`src/rtl/pc_unit.sv`:
```
// pc_unit -- program-counter unit for the single-cycle CPU.
//
// Holds the PC register and selects the next PC from four sources: sequential,
// PC-relative branch, pseudo-absolute jump and register target. It also provides
// a stall input, a sticky HALTED state that only reset leaves, and a trap on a
// misaligned register target. The trap redirects to TRAP_VECTOR and records the
// faulting PC in epc.
//
// Ports:
//   clk         clock; all state changes on the rising edge
//   reset       synchronous, active-high reset
//   PCWre       PC write enable (0 = stall)
//   PCSrc       next-PC select: 00 seq, 01 branch, 10 jump, 11 register
//   imm         signed branch offset, in instructions
//   jumpTarget  jump target field, in instructions
//   regTarget   register-sourced target, in bytes
//   halt        halt request
//   pc          current PC (registered), drives the instruction-memory address
//   pcPlus      pc + INSTR_BYTES (combinational)
//   epc         PC of the instruction that caused the last trap (registered)
//   trap        one-cycle trap pulse (registered)
//   halted      high while in the HALTED state (registered)

module pc_unit #(
  parameter int               WIDTH        = 32,
  parameter logic [WIDTH-1:0] RESET_VECTOR = 32'h0000_0000,
  parameter logic [WIDTH-1:0] TRAP_VECTOR  = 32'h0000_0080,
  parameter int               INSTR_BYTES  = 4,
  parameter int               IMM_W        = 16,
  parameter int               JT_W         = 26
) (
  input  logic             clk,
  input  logic             reset,
  input  logic             PCWre,
  input  logic [1:0]       PCSrc,
  input  logic [IMM_W-1:0] imm,
  input  logic [JT_W-1:0]  jumpTarget,
  input  logic [WIDTH-1:0] regTarget,
  input  logic             halt,
  output logic [WIDTH-1:0] pc,
  output logic [WIDTH-1:0] pcPlus,
  output logic [WIDTH-1:0] epc,
  output logic             trap,
  output logic             halted
);

  localparam int ALIGN = $clog2(INSTR_BYTES);

  // Low address bits that must be zero for an aligned target. A mask rather
  // than a part-select keeps ALIGN = 0 legal (mask is then all zeros).
  localparam logic [WIDTH-1:0] ALIGN_MASK = WIDTH'(INSTR_BYTES - 1);

  // Bits of pcPlus that survive into a jump target (the region above the
  // jump field and its alignment bits).
  localparam logic [WIDTH-1:0] JUMP_HI_MASK =
    ~((WIDTH'(1) << (JT_W + ALIGN)) - WIDTH'(1));

  typedef enum logic {
    RUN    = 1'b0,
    HALTED = 1'b1
  } state_t;

  typedef enum logic [1:0] {
    SRC_SEQ    = 2'b00,
    SRC_BRANCH = 2'b01,
    SRC_JUMP   = 2'b10,
    SRC_REG    = 2'b11
  } src_t;

  state_t           state, state_next;
  logic [WIDTH-1:0] pc_q, pc_next;
  logic [WIDTH-1:0] epc_q, epc_next;
  logic             trap_q, trap_next;

  logic [WIDTH-1:0] pc_plus;
  logic [WIDTH-1:0] branch_offset;
  logic [WIDTH-1:0] branch_target;
  logic [WIDTH-1:0] jump_target;
  logic [WIDTH-1:0] candidate;
  logic             misaligned;

  // ---------------------------------------------------------------------------
  // Next-PC candidates (all arithmetic wraps modulo 2^WIDTH)
  // ---------------------------------------------------------------------------
  assign pc_plus       = pc_q + WIDTH'(INSTR_BYTES);
  assign branch_offset = {{(WIDTH-IMM_W){imm[IMM_W-1]}}, imm} << ALIGN;
  assign branch_target = pc_plus + branch_offset;
  assign jump_target   = (pc_plus & JUMP_HI_MASK) | (WIDTH'(jumpTarget) << ALIGN);

  // NOTE: every signal written in an always_comb gets a default first, so no
  // path through the block leaves it unassigned and no latch is inferred.
  always_comb begin
    candidate = pc_plus;
    unique case (src_t'(PCSrc))
      SRC_SEQ:    candidate = pc_plus;
      SRC_BRANCH: candidate = branch_target;
      SRC_JUMP:   candidate = jump_target;
      SRC_REG:    candidate = regTarget;
    endcase
  end

  // Branch and jump targets are aligned by construction; only a register
  // target can carry nonzero low bits.
  assign misaligned = (candidate & ALIGN_MASK) != '0;

  // ---------------------------------------------------------------------------
  // FSM process 1: state register (synchronous reset beats everything)
  // ---------------------------------------------------------------------------
  // NOTE: sequential state uses non-blocking assignments so every flop samples
  // the pre-edge values, independent of statement order.
  always_ff @(posedge clk) begin
    if (reset) begin
      state  <= RUN;
      pc_q   <= RESET_VECTOR;
      epc_q  <= '0;
      trap_q <= 1'b0;
    end else begin
      state  <= state_next;
      pc_q   <= pc_next;
      epc_q  <= epc_next;
      trap_q <= trap_next;
    end
  end

  // ---------------------------------------------------------------------------
  // FSM process 2: next-state logic
  // Priority below reset: HALTED hold, stall, halt, misaligned trap, update.
  // ---------------------------------------------------------------------------
  always_comb begin
    state_next = state;
    pc_next    = pc_q;
    epc_next   = epc_q;
    trap_next  = 1'b0;
    unique case (state)
      HALTED: begin
        // Sticky: hold everything until reset.
      end
      RUN: begin
        // A stall (PCWre=0) holds pc/epc and ignores halt and PCSrc.
        if (PCWre) begin
          if (halt) begin
            // Halt wins over a misaligned target in the same cycle.
            state_next = HALTED;
          end else if (misaligned) begin
            pc_next   = TRAP_VECTOR;
            epc_next  = pc_q;
            trap_next = 1'b1;
          end else begin
            pc_next = candidate;
          end
        end
      end
    endcase
  end

  // ---------------------------------------------------------------------------
  // FSM process 3: outputs (all derived from registers except pcPlus)
  // ---------------------------------------------------------------------------
  always_comb begin
    pc     = pc_q;
    pcPlus = pc_plus;
    epc    = epc_q;
    trap   = trap_q;
    halted = (state == HALTED);
  end

endmodule

```
`config.mk`:
```
export PLATFORM = ihp-sg13g2
export DESIGN_NAME = pc_unit
export DESIGN_NICKNAME = d
export VERILOG_FILES = /design/src/rtl/pc_unit.sv
export SDC_FILE = /design/constraint.sdc
export NUM_CORES = 1
export LEC_CHECK = 0
export BUFFER_PORTS_ARGS = -buffer_cell sg13g2_buf_2
export CAP_MARGIN = 20
export CORE_MARGIN = 30
export CORE_UTILIZATION = 40
export CTS_CLUSTER_DIAMETER = 150
export CTS_CLUSTER_SIZE = 4
export DETAILED_ROUTE_END_ITERATION = 10
export SYNTH_ARGS = -nofsm -noshare
export SYNTH_HDL_FRONTEND = slang
export SYNTH_SLANG_ARGS = --single-unit
```
`constraint.sdc`:
```
create_clock -name clk -period 3.6 [get_ports clk]
set_input_delay 0.36 -clock clk [delete_from_list [all_inputs] [get_ports clk]]
set_output_delay 0.36 -clock clk [all_outputs]
set_load 0.05 [all_outputs]
```
==> results of run 1 <==
state kept, by name, indices dropped and copies added (netlist names):
name    cells
epc        30
halted      1
pc         30
trap        1
power breakdown:
group	internal [mW]	switching (mW)	total, mW
logic	0.148	0.262	0.410
registers	0.960	0.0207	0.981
clock network	0.667	0.261	0.928
routing by layer:
layer   up-vias  global-route usage [%]
Metal1     3220                       -
Metal2     2839                    20.3
Metal3      156                    12.8
Metal4        0                       0
Metal5        -                       0
path summary, 6_finish.rpt:
kind / start / endpoint / slack (ns)
worst max-delay path: pc[2]$_SDFFE_PP0P_ / pcPlus[30] / 0.44
worst min register to register: epc[27]$_SDFFE_PP0P_ / epc[27]$_SDFFE_PP0P_ / 0.30
worst max register to register: pc[2]$_SDFFE_PP0P_ / pc[30]$_SDFFE_PP0P_ / 0.76
worst min-delay path: PCWre / halted$_SDFF_PP0_ / 0.27
cell families (layout without fill, tap and decap cells):
| family | count (synthesis) | in the layout | synth area share (%) |
|---|---|---|---|
| compound gates | 202 | 202 | 19.2 |
| simple gates | 334 | 334 | 27.7 |
| mux | 32 | 32 | 5.76 |
| buf+inv | 122 | 286 | 9.29 |
| xor+xnor | 63 | 63 | 8.77 |
| other cells | 2 | 68 | 0.139 |
| flops | 62 | 62 | 29.1 |
synth_stat cells (6+ instances only):
cell and number:
sg13g2_or3_1 7, sg13g2_inv_1 34, sg13g2_nor2b_1 6, sg13g2_nor2_1 67, sg13g2_a21o_1 9, sg13g2_xnor2_1 43, sg13g2_a21oi_1 74, sg13g2_and3_1 9
sg13g2_nand3_1 28, sg13g2_and2_1 20, sg13g2_xor2_1 20, sg13g2_buf_2 6, sg13g2_nor3_1 20, sg13g2_mux2_1 31, sg13g2_a22oi_1 33, sg13g2_o21ai_1 72
sg13g2_a221oi_1 12, sg13g2_or2_1 7, sg13g2_nand4_1 10, sg13g2_nand2b_1 8, sg13g2_buf_1 73, sg13g2_dfrbpq_1 62, sg13g2_nand2_1 124
worst max-delay path, cell delays in order (launching register included):
cell and delay (ns):
sg13g2_dfrbpq_1 0.25, sg13g2_and3_2 0.24, sg13g2_nand4_1 0.21, sg13g2_buf_1 0.19, sg13g2_or4_1 0.24, sg13g2_or4_1 0.28
sg13g2_nor2_2 0.16, sg13g2_and4_1 0.24, sg13g2_and2_1 0.19, sg13g2_nand2_1 0.09, sg13g2_xor2_1 0.18, sg13g2_inv_1 0.08
sg13g2_buf_2 0.16
through the flow:
step	utilization [%]	area (um2)	instances	worst slack (ns)	total power, mW
after global placement	47.5	12100	1028	0.835	1.39
final	50.5	12900	1047	0.437	2.32
after global routing	50.5	12900	1047	0.209	2.41
after detailed placement	47.5	12100	1028	0.769	1.40
after CTS	50.5	12900	1047	0.436	2.33
after floorplan	-	10900	883	0.669	1.28
final cells by class:
type | instances | area (um2) | share of cell area, %
sequential | 62 | 3040 | 23.6
clock inverter | 2 | 10.9 | 0.0845
tie | 68 | 494 | 3.83
inverter | 35 | 192 | 1.49
multi-input combinational | 631 | 6410 | 49.7
timing repair buffer | 232 | 1990 | 15.5
clock buffer | 17 | 749 | 5.81
==> impl_metrics.xml, run 1 <==
<?xml version="1.0" encoding="UTF-8"?>
<metrics>
  <group name="setup_path">
    <metric name="worst-endpoint-arrival" unit="ns">2.80</metric>
    <metric name="critPathCaptureType" unit="">output pin</metric>
    <metric name="worst-endpoint-required" unit="ns">3.24</metric>
    <metric name="path_class" unit="">reg2out</metric>
    <metric name="number_of_cells_on_the_worst_reg_to_reg_path" unit="">14</metric>
    <metric name="crit_path_max_fanout" unit="">8</metric>
    <metric name="critical_path.startpoint_type" unit="">flip-flop</metric>
  </group>
  <group name="sta">
    <metric name="fmax" unit="GHz">0.316</metric>
    <metric name="slew_headroom" unit="%">85.2</metric>
    <metric name="layout_min_cycle_time" unit="ns">3.16</metric>
    <metric name="timing.final.setup_violations" unit="">0</metric>
    <metric name="unrepaired_setup_endpoints_after_global_routing" unit="">no</metric>
    <metric name="min_period_over_period" unit="%">87.9</metric>
    <metric name="max_fanout_violation_count" unit="">1</metric>
    <metric name="timing_hold_violations_final" unit="">0</metric>
    <metric name="max_slew_violation_count" unit="">0</metric>
    <metric name="measured_slew_at_the_worst_slew_check_pin" unit="ns">0.370</metric>
    <metric name="worst_clock_skew" unit="ns">0.0220</metric>
    <metric name="fin_tns_setup" unit="ns">0</metric>
    <metric name="holdWs" unit="ns">0.272</metric>
  </group>
  <group name="floorplan">
    <metric name="fp.dieH" unit="um">221</metric>
    <metric name="floorplan.die_area" unit="um2">49100</metric>
    <metric name="chip_width" unit="um">221</metric>
    <metric name="starting_utilization_of_the_core_area" unit="%">40.9</metric>
    <metric name="design.portCount" unit="">178</metric>
    <metric name="floorplan.tapcells" unit="">0</metric>
    <metric name="core_area" unit="um2">25500</metric>
    <metric name="cell_rows" unit="">42</metric>
  </group>
  <group name="clock_network">
    <metric name="post_cts_resize_count" unit="">0</metric>
    <metric name="cts_tree" unit="">built</metric>
    <metric name="clk_pin_slew_worst_paths" unit="ns">0.03</metric>
    <metric name="cts_root_buf" unit="">sg13g2_buf_8</metric>
    <metric name="cts.sinks" unit="">62</metric>
    <metric name="hold_buffers" unit="">0</metric>
    <metric name="clock_latency" unit="ns">0.31</metric>
    <metric name="postCtsSetupRepairBufs" unit="">0</metric>
    <metric name="ctsHtreeMaxLevel" unit="">4</metric>
    <metric name="max-clock-path-buffers" unit="">2</metric>
    <metric name="cts-buffers-inserted" unit="">17</metric>
  </group>
  <group name="global_route">
    <metric name="grt_pass1_vias" unit="">6255</metric>
    <metric name="grt_antenna_before_repair" unit="">0</metric>
    <metric name="global_route_wire_length_before_repair" unit="um">44600</metric>
    <metric name="grt_start_max_net_pins" unit="">17</metric>
    <metric name="total_gr_overflow" unit="">0</metric>
    <metric name="grt_usage" unit="%">8.09</metric>
  </group>
  <group name="run_status">
    <metric name="status" unit="">finished with violations</metric>
    <metric name="failing_checks" unit="">max-fanout violations</metric>
  </group>
  <group name="layout">
    <metric name="design.final.nets" unit="">1127</metric>
    <metric name="leading_cell_types_in_the_layout_fill_and_taps_excluded" unit="">sg13g2_buf_2, sg13g2_nand2_1, sg13g2_a21oi_1</metric>
    <metric name="layout_commonest_cell" unit="">sg13g2_buf_2</metric>
    <metric name="final_layout_size_suffix_gt1_share" unit="%">19.5</metric>
    <metric name="antenna-diode-count" unit="">0</metric>
    <metric name="layout.filler_cells" unit="">1615</metric>
    <metric name="layout-area-overhead-vs-synth" unit="%">23.6</metric>
  </group>
  <group name="logic_synthesis">
    <metric name="yosys-top-cells-area" unit="">sg13g2_dfrbpq_1, sg13g2_nand2_1, sg13g2_a21oi_1</metric>
    <metric name="syn_avg_cell_area" unit="um2">12.8</metric>
    <metric name="synth_seq_cells" unit="">62</metric>
    <metric name="synthesis.area" unit="um2">10400</metric>
    <metric name="synth_top_flop_cell" unit="">sg13g2_dfrbpq_1</metric>
    <metric name="synth_area_leader_cell" unit="">sg13g2_dfrbpq_1</metric>
    <metric name="synth.lib_cells_used.distinct" unit="">40</metric>
    <metric name="post_synth_inst_count" unit="">817</metric>
    <metric name="synth-seq-area-share" unit="%">29.1</metric>
    <metric name="ys_warn_count" unit="">1</metric>
    <metric name="yosys.area.top_type_share" unit="%">29.1</metric>
  </group>
  <group name="detailed_routing">
    <metric name="num_vias" unit="">6215</metric>
    <metric name="metal4_wirelength" unit="um">899</metric>
    <metric name="antenna_violating_nets_post_route" unit="">0</metric>
    <metric name="drt_wl_total" unit="um">30500</metric>
    <metric name="drc" unit="">0</metric>
    <metric name="firstDrtPassIters" unit="">4</metric>
    <metric name="initialDrtViolationCount" unit="">349</metric>
    <metric name="top_layer_used" unit="">Metal4</metric>
    <metric name="detail_route.vias_per_cell" unit="">5.94</metric>
    <metric name="metal3_length" unit="um">13600</metric>
    <metric name="wl_per_cell" unit="um">29.2</metric>
    <metric name="wl_metal2" unit="um">16100</metric>
  </group>
  <group name="job">
    <metric name="drv_cap" unit="">0</metric>
  </group>
  <group name="place">
    <metric name="place_hpwl" unit="um">25900</metric>
    <metric name="place_congestion" unit="">0.550</metric>
    <metric name="port_buffers" unit="">171</metric>
  </group>
  <group name="hold_path">
    <metric name="whs_path_depth" unit="">3</metric>
    <metric name="worst_min_path_class" unit="">in2reg</metric>
  </group>
  <group name="pwr">
    <metric name="p_per_area" unit="nW/um2">180</metric>
    <metric name="ir_worst_vdd" unit="V">0.00493</metric>
    <metric name="static-leakage-power" unit="nW">842</metric>
  </group>
</metrics>
Note: power is estimated with default switching activity, not from simulation.
==> inputs of run 2 (changes only) <==
--- a/config.mk
+++ b/config.mk
@@ -5,6 +5,7 @@
 export SDC_FILE = /design/constraint.sdc
 export NUM_CORES = 1
 export LEC_CHECK = 0
+export ABC_AREA = 1
 export BUFFER_PORTS_ARGS = -buffer_cell sg13g2_buf_2
 export CAP_MARGIN = 20
 export CORE_MARGIN = 30
==> impl_metrics.xml, run 2 <==
<?xml version="1.0" encoding="UTF-8"?>
<metrics>
  <group name="run_status">
    <metric name="status" unit="">finished with violations</metric>
    <metric name="failing_checks" unit="">max-fanout violations</metric>
  </group>
  <group name="sta">
    <metric name="max_fanout_violation_count" unit="">1</metric>
    <metric name="timing.final.setup_violations" unit="">0</metric>
    <metric name="max_slew_violation_count" unit="">0</metric>
    <metric name="layout_setup_ws" unit="ns">0.244</metric>
    <metric name="timing_hold_violations_final" unit="">0</metric>
    <metric name="holdWs" unit="ns">0.243</metric>
    <metric name="worst_clock_skew" unit="ns">0.00557</metric>
    <metric name="min_period_over_period" unit="%">93.2</metric>
    <metric name="slew_headroom" unit="%">82.9</metric>
    <metric name="measured_slew_at_the_worst_slew_check_pin" unit="ns">0.430</metric>
    <metric name="unrepaired_setup_endpoints_after_global_routing" unit="">yes</metric>
    <metric name="layout_min_cycle_time" unit="ns">3.36</metric>
    <metric name="fmax" unit="GHz">0.298</metric>
  </group>
  <group name="setup_path">
    <metric name="number_of_cells_on_the_worst_reg_to_reg_path" unit="">33</metric>
    <metric name="worstPathCellList" unit="">nand2_2 -&gt; nor2_2 -&gt; nand3_1 -&gt; nor2_2 -&gt; nand3_1 -&gt; nor2b_2 -&gt; nand3_1 -&gt; nor2b_2 -&gt; nand2_2 -&gt; nor2b_2 -&gt; nand3_1 -&gt; nand2b_2 -&gt; nor2b_2 -&gt; nand3_1 -&gt; nor3_2 -&gt; nand3_1 -&gt; nor2_2 -&gt; nand3_1 -&gt; nor2b_1 -&gt; inv_1 -&gt; nor2_2 -&gt; xnor2_1 -&gt; inv_1 -&gt; buf_4</metric>
    <metric name="path_class" unit="">reg2out</metric>
    <metric name="worst-endpoint-arrival" unit="ns">3.00</metric>
    <metric name="critPathCaptureType" unit="">output pin</metric>
    <metric name="crit_path_max_fanout" unit="">4</metric>
    <metric name="critical_path.startpoint_type" unit="">flip-flop</metric>
    <metric name="timing.critical_path.mode_cell" unit="">sg13g2_nand3_1</metric>
    <metric name="slowest_delay" unit="ns">0.20</metric>
    <metric name="crit_slowest_cell" unit="">sg13g2_dfrbpq_2</metric>
    <metric name="worst-endpoint-required" unit="ns">3.24</metric>
  </group>
  <group name="logic_synthesis">
    <metric name="synth.lib_cells_used.distinct" unit="">33</metric>
    <metric name="ys_warn_count" unit="">1</metric>
    <metric name="yosys-top-cells-area" unit="">sg13g2_dfrbpq_1, sg13g2_nand2_1, sg13g2_a21oi_1</metric>
    <metric name="synth_compound_area_share" unit="%">14.4</metric>
    <metric name="synth_area_leader_cell" unit="">sg13g2_dfrbpq_1</metric>
    <metric name="proportion_of_synthesized_area_in_mux_cells" unit="%">0</metric>
    <metric name="post_synth_xor_area_fraction" unit="%">6.11</metric>
    <metric name="syn_avg_cell_area" unit="um2">11.7</metric>
    <metric name="yosys.cell_count.top_type" unit="">sg13g2_nand2_1</metric>
    <metric name="post_synth_inst_count" unit="">770</metric>
    <metric name="synth_seq_cells" unit="">62</metric>
    <metric name="synthesis.area" unit="um2">9030</metric>
    <metric name="synth-seq-area-share" unit="%">33.6</metric>
    <metric name="yosys.area.top_type_share" unit="%">33.6</metric>
    <metric name="synth_top_flop_cell" unit="">sg13g2_dfrbpq_1</metric>
    <metric name="synth_comb_area_leader" unit="">simple AND/OR/NAND/NOR gates</metric>
    <metric name="yosys.area_share.simple" unit="%">35.0</metric>
    <metric name="netlist_top_cells_count" unit="">sg13g2_nand2_1, sg13g2_inv_1, sg13g2_a21oi_1</metric>
  </group>
  <group name="detailed_routing">
    <metric name="wl_per_cell" unit="um">24.4</metric>
    <metric name="num_vias" unit="">5530</metric>
    <metric name="firstDrtPassIters" unit="">4</metric>
    <metric name="antenna_violating_nets_post_route" unit="">0</metric>
    <metric name="metal3_length" unit="um">12100</metric>
    <metric name="drc" unit="">0</metric>
    <metric name="wl_metal2" unit="um">13500</metric>
    <metric name="drt_wl_total" unit="um">26000</metric>
    <metric name="detail_route.vias_per_cell" unit="">5.20</metric>
    <metric name="metal4_wirelength" unit="um">369</metric>
    <metric name="initialDrtViolationCount" unit="">270</metric>
  </group>
  <group name="hold_path">
    <metric name="whs_path_depth" unit="">2</metric>
    <metric name="worst_min_path_class" unit="">in2reg</metric>
  </group>
  <group name="global_route">
    <metric name="grt_start_max_net_pins" unit="">17</metric>
    <metric name="global_route_wire_length_before_repair" unit="um">38100</metric>
    <metric name="grt_usage" unit="%">7.65</metric>
    <metric name="grt_pass1_vias" unit="">5717</metric>
    <metric name="total_gr_overflow" unit="">0</metric>
    <metric name="grt_antenna_before_repair" unit="">0</metric>
  </group>
  <group name="pwr">
    <metric name="p_clk_share" unit="%">43.0</metric>
    <metric name="static-leakage-power" unit="nW">678</metric>
    <metric name="seq_power_share" unit="%">43.3</metric>
    <metric name="p_per_area" unit="nW/um2">188</metric>
    <metric name="cellInternalPower" unit="mW">1.77</metric>
    <metric name="netSwitchingPower" unit="uW">488</metric>
    <metric name="sw_frac_of_total" unit="%">21.6</metric>
    <metric name="power.combinational.fraction" unit="%">13.7</metric>
    <metric name="ir_worst_vdd" unit="V">0.00429</metric>
  </group>
  <group name="floorplan">
    <metric name="floorplan.die_area" unit="um2">44200</metric>
    <metric name="fp.dieH" unit="um">210</metric>
    <metric name="chip_width" unit="um">210</metric>
    <metric name="floorplan.tapcells" unit="">0</metric>
    <metric name="starting_utilization_of_the_core_area" unit="%">40.9</metric>
    <metric name="core_area" unit="um2">22100</metric>
    <metric name="cell_rows" unit="">39</metric>
    <metric name="design.portCount" unit="">178</metric>
  </group>
  <group name="clock_network">
    <metric name="clk_pin_slew_worst_paths" unit="ns">0.03</metric>
    <metric name="cts_tree" unit="">built</metric>
    <metric name="cts.sinks" unit="">62</metric>
    <metric name="cts_root_buf" unit="">sg13g2_buf_8</metric>
    <metric name="hold_buffers" unit="">0</metric>
    <metric name="max-clock-path-buffers" unit="">2</metric>
    <metric name="clock_latency" unit="ns">0.29</metric>
    <metric name="ctsHtreeMaxLevel" unit="">4</metric>
    <metric name="cts-buffers-inserted" unit="">17</metric>
  </group>
  <group name="layout">
    <metric name="final_layout_size_suffix_gt1_share" unit="%">20.5</metric>
    <metric name="area_of_all_sequential_standard_cells" unit="um2">3040</metric>
    <metric name="layout_commonest_cell" unit="">sg13g2_nand2_1</metric>
    <metric name="leading_cell_types_in_the_layout_fill_and_taps_excluded" unit="">sg13g2_nand2_1, sg13g2_buf_2, sg13g2_inv_1</metric>
    <metric name="layout-area-overhead-vs-synth" unit="%">33.1</metric>
    <metric name="area_occupied_by_multi_input_gates" unit="um2">5030</metric>
    <metric name="design.final.nets" unit="">1130</metric>
    <metric name="layout.filler_cells" unit="">1387</metric>
    <metric name="antenna-diode-count" unit="">0</metric>
  </group>
  <group name="place">
    <metric name="place_hpwl" unit="um">22100</metric>
    <metric name="port_buffers" unit="">171</metric>
    <metric name="place_congestion" unit="">0.555</metric>
    <metric name="placement.setup.worst_slack" unit="ns">0.102</metric>
  </group>
  <group name="job">
    <metric name="drv_cap" unit="">0</metric>
  </group>
</metrics>
## run 2: layout make-up
class                           instances  area share (%)
Timing Repair Buffer                  240            17.1
Multi-Input combinational cell        563            41.9
Sequential cell                        62            25.3
Inverter                               98            4.47
Tie cell                               68            4.11
Clock inverter                          2          0.0906
Clock buffer                           30            7.02
## run 2: worst paths after layout
kind,startpoint,end,slack (ns)
min,reset,pc[4]$_SDFFE_PP0P_,0.24
min reg2reg,epc[29]$_SDFFE_PP0P_,epc[29]$_SDFFE_PP0P_,0.28
max,pc[3]$_SDFFE_PP0P_,pcPlus[31],0.24
max reg2reg,pc[3]$_SDFFE_PP0P_,pc[30]$_SDFFE_PP0P_,0.29
## run 2: per-layer routing
layer	vias up	part of all wire [%]	global-route usage, %
Metal5	-	0.0077	0
Metal4	2	1.4	0
Metal3	66	47	13.2
Metal2	2439	52	17.8
Metal1	3023	-	-
## run 2: logic make-up after synthesis
| family | Yosys count |
|---|---|
| AOI/OAI and AO/OA | 140 |
| and+or+nand+nor | 385 |
| xor gates and xnor gates | 38 |
| buffers and inverters | 143 |
| DFF | 62 |
| other | 2 |
## run 2: timing repair
item,in CTS,in global routing
resized for setup,0,9
setup buffers,2,23
endpoints found under the setup margin,1,7
pin swaps,1,9
## run 2: per-stage QoR
| step | total power [mW] | setup TNS (ns) | instances | util (%) | instance area, um2 |
|---|---|---|---|---|---|
| finish | 2.26 | 0 | 1063 | 54.5 | 12000 |
| global route | 2.34 | -0.177 | 1063 | 54.5 | 12000 |
| CTS | 2.27 | 0 | 1040 | 53.6 | 11800 |
| detailed placement | 1.29 | 0 | 1006 | 49.6 | 11000 |
| global placement | 1.29 | 0 | 1006 | 49.6 | 11000 |
| floorplan | 1.19 | 0 | 836 | - | 9520 |
## run 2: critical path: cells and delay by family (launching register included)
kind                   cells  cell delay, ns
AND/OR/NAND/NOR           20            2.11
XOR/XNOR                   1            0.13
buffers and inverters      3            0.27
flip-flops                 1            0.20
## run 2: power groups by stage
stage          combinational, mW  sequential, mW  clock [mW]
2_1_floorplan              0.178            1.02           0
3_3_place_gp               0.302           0.987           0
3_5_place_dp               0.302           0.988           0
4_1_cts                    0.304           0.980       0.989
5_1_grt                    0.339           0.981        1.02
6_report                   0.309           0.979       0.973
==> inputs of run 3 (changes only) <==
==> constraint.sdc (replaced) <==
create_clock -name clk -period 3.6 [get_ports clk]
set_input_delay 0.54 -clock clk [delete_from_list [all_inputs] [get_ports clk]]
set_output_delay 0.54 -clock clk [all_outputs]
set_load 0.05 [all_outputs]
==> impl_metrics.xml, run 3 (synthesis results as in run 2) <==
<?xml version="1.0" encoding="UTF-8"?>
<metrics>
  <group name="place">
    <metric name="dp_cells" unit="">1009</metric>
    <metric name="port_buffers" unit="">171</metric>
    <metric name="place_hpwl" unit="um">22000</metric>
    <metric name="place_congestion" unit="">0.559</metric>
  </group>
  <group name="floorplan">
    <metric name="design.portCount" unit="">178</metric>
    <metric name="core_area" unit="um2">22100</metric>
    <metric name="chip_width" unit="um">210</metric>
    <metric name="cell_rows" unit="">39</metric>
    <metric name="floorplan.tapcells" unit="">0</metric>
    <metric name="floorplan.die_area" unit="um2">44200</metric>
    <metric name="starting_utilization_of_the_core_area" unit="%">40.9</metric>
    <metric name="fp.dieH" unit="um">210</metric>
  </group>
  <group name="clock_network">
    <metric name="max-clock-path-buffers" unit="">2</metric>
    <metric name="cts_root_buf" unit="">sg13g2_buf_8</metric>
    <metric name="cts.sinks" unit="">62</metric>
    <metric name="clk_pin_slew_worst_paths" unit="ns">0.03</metric>
    <metric name="ctsHtreeMaxLevel" unit="">4</metric>
    <metric name="clock_latency" unit="ns">0.29</metric>
    <metric name="cts_tree" unit="">built</metric>
    <metric name="cts-buffers-inserted" unit="">17</metric>
  </group>
  <group name="pwr">
    <metric name="sw_frac_of_total" unit="%">21.7</metric>
    <metric name="netSwitchingPower" unit="uW">491</metric>
    <metric name="power.combinational.fraction" unit="%">13.7</metric>
    <metric name="cellInternalPower" unit="mW">1.77</metric>
    <metric name="static-leakage-power" unit="nW">674</metric>
    <metric name="seq_power_share" unit="%">43.2</metric>
    <metric name="ir_worst_vdd" unit="V">0.00456</metric>
    <metric name="p_clk_share" unit="%">43.2</metric>
    <metric name="totalPowerFinal" unit="mW">2.26</metric>
    <metric name="p_per_area" unit="nW/um2">187</metric>
  </group>
  <group name="sta">
    <metric name="measured_slew_at_the_worst_slew_check_pin" unit="ns">0.289</metric>
    <metric name="max_slew_violation_count" unit="">0</metric>
    <metric name="timing_hold_violations_final" unit="">0</metric>
    <metric name="fmax" unit="GHz">0.290</metric>
    <metric name="min_period_over_period" unit="%">95.8</metric>
    <metric name="unrepaired_setup_endpoints_after_global_routing" unit="">yes</metric>
    <metric name="max_fanout_violation_count" unit="">1</metric>
    <metric name="worst_clock_skew" unit="ns">0.00556</metric>
    <metric name="layout_min_cycle_time" unit="ns">3.45</metric>
    <metric name="slew_headroom" unit="%">88.5</metric>
    <metric name="timing.final.setup_violations" unit="">0</metric>
  </group>
  <group name="detailed_routing">
    <metric name="antenna_violating_nets_post_route" unit="">0</metric>
    <metric name="wl_per_cell" unit="um">24.2</metric>
    <metric name="num_vias" unit="">5487</metric>
    <metric name="initialDrtViolationCount" unit="">197</metric>
    <metric name="drc" unit="">0</metric>
    <metric name="detail_route.vias_per_cell" unit="">5.12</metric>
    <metric name="firstDrtPassIters" unit="">4</metric>
    <metric name="drt_wl_total" unit="um">25900</metric>
  </group>
  <group name="setup_path">
    <metric name="worst-endpoint-required" unit="ns">3.06</metric>
    <metric name="critPathCaptureType" unit="">output pin</metric>
    <metric name="number_of_cells_on_the_worst_reg_to_reg_path" unit="">31</metric>
    <metric name="crit_path_max_fanout" unit="">4</metric>
    <metric name="path_class" unit="">reg2out</metric>
    <metric name="worst-endpoint-arrival" unit="ns">2.91</metric>
    <metric name="critical_path.startpoint_type" unit="">flip-flop</metric>
  </group>
  <group name="hold_path">
    <metric name="whs_path_depth" unit="">2</metric>
    <metric name="worst_min_path_class" unit="">reg2reg</metric>
  </group>
  <group name="layout">
    <metric name="layout_commonest_cell" unit="">sg13g2_nand2_1</metric>
    <metric name="leading_cell_types_in_the_layout_fill_and_taps_excluded" unit="">sg13g2_nand2_1, sg13g2_buf_2, sg13g2_inv_1</metric>
    <metric name="final_layout_size_suffix_gt1_share" unit="%">19.9</metric>
    <metric name="design.final.nets" unit="">1138</metric>
    <metric name="antenna-diode-count" unit="">0</metric>
    <metric name="final_non_filler_cells" unit="">1071</metric>
    <metric name="layout.filler_cells" unit="">1393</metric>
    <metric name="layout-area-overhead-vs-synth" unit="%">33.9</metric>
  </group>
  <group name="global_route">
    <metric name="grt_start_max_net_pins" unit="">17</metric>
    <metric name="grt_pass1_vias" unit="">5595</metric>
    <metric name="global_route_wire_length_before_repair" unit="um">38200</metric>
    <metric name="grt_antenna_before_repair" unit="">0</metric>
    <metric name="total_gr_overflow" unit="">0</metric>
    <metric name="grt_usage" unit="%">7.68</metric>
  </group>
  <group name="job">
    <metric name="drv_cap" unit="">0</metric>
  </group>
  <group name="run_status">
    <metric name="failing_checks" unit="">max-fanout violations</metric>
    <metric name="status" unit="">finished with violations</metric>
  </group>
</metrics>
-- run 3: worst paths after layout --
path / from / endpoint / slack, ns
min: epc[29]$_SDFFE_PP0P_ / epc[29]$_SDFFE_PP0P_ / 0.28
max: pc[2]$_SDFFE_PP0P_ / pcPlus[31] / 0.15
max reg2reg: pc[2]$_SDFFE_PP0P_ / pc[31]$_SDFFE_PP0P_ / 0.33
min reg2reg: epc[29]$_SDFFE_PP0P_ / epc[29]$_SDFFE_PP0P_ / 0.28
-- run 3: metal layers --
layer / vias to the layer above / wire length, um / track usage [%]
Metal1: 3038 / - / -
Metal2: 2378 / 13500 / 18.1
Metal3: 71 / 11900 / 13.0
Metal4: 0 / 491 / 0.225
Metal5: - / 0 / 0
-- run 3: worst max-delay path, cell delays in order (launching register included) --
cell and delay [ns]:
sg13g2_dfrbpq_2 0.20, sg13g2_nand2_2 0.07, sg13g2_nor2_2 0.09, sg13g2_nand3_1 0.15, sg13g2_nor2_2 0.10, sg13g2_nand3_1 0.11, sg13g2_nor2b_2 0.08, sg13g2_nand3_1 0.12
sg13g2_nor2b_2 0.09, sg13g2_nand2_2 0.07, sg13g2_nor2b_2 0.06, sg13g2_nand3_1 0.11, sg13g2_nand2b_2 0.15, sg13g2_nor2b_2 0.08, sg13g2_nand3_1 0.13, sg13g2_nor3_2 0.12
sg13g2_nand3_1 0.15, sg13g2_nor2_2 0.11, sg13g2_nand3_1 0.10, sg13g2_nor2b_1 0.07, sg13g2_inv_1 0.07, sg13g2_nor2_2 0.08, sg13g2_xnor2_1 0.14, sg13g2_inv_2 0.07
sg13g2_buf_8 0.10
-- run 3: power groups by stage --
stage	clock [mW]	sequential [mW]	combinational [mW]
3_3_place_gp	0	0.986	0.304
6_report	0.978	0.977	0.309
2_1_floorplan	0	1.02	0.178
5_1_grt	1.03	0.980	0.343
3_5_place_dp	0	0.986	0.305
4_1_cts	0.991	0.978	0.306
-- run 3: final cells by class --
type | count | area [um2] | share of cell area, %
multi-input combinational | 563 | 5020 | 41.5
clock buffer | 30 | 844 | 6.98
inverter | 98 | 539 | 4.46
tie | 68 | 494 | 4.08
clock inverter | 2 | 10.9 | 0.0900
timing repair buffer | 248 | 2140 | 17.7
sequential | 62 | 3040 | 25.2
-- run 3: stage by stage --
stage	instance area (um2)	util [%]	hold slack [ns]	TNS, ns	setup WS (ns)
after floorplan	9520	-	0.398	0	0.0164
after global placement	11000	49.7	0.276	0	0.155
after detailed placement	11000	49.7	0.278	0	0.0613
after CTS	11900	53.8	0.287	0	0.00482
after global routing	12100	54.8	0.300	-0.234	-0.142
final	12100	54.8	0.284	0	0.153
-- run 3: what timing repair did --
item,4_1_cts,5_1_grt
hold buffers,0,0
endpoints found under the setup margin,3,8
setup buffers,7,23
resized for setup,0,8
pin swaps,3,12
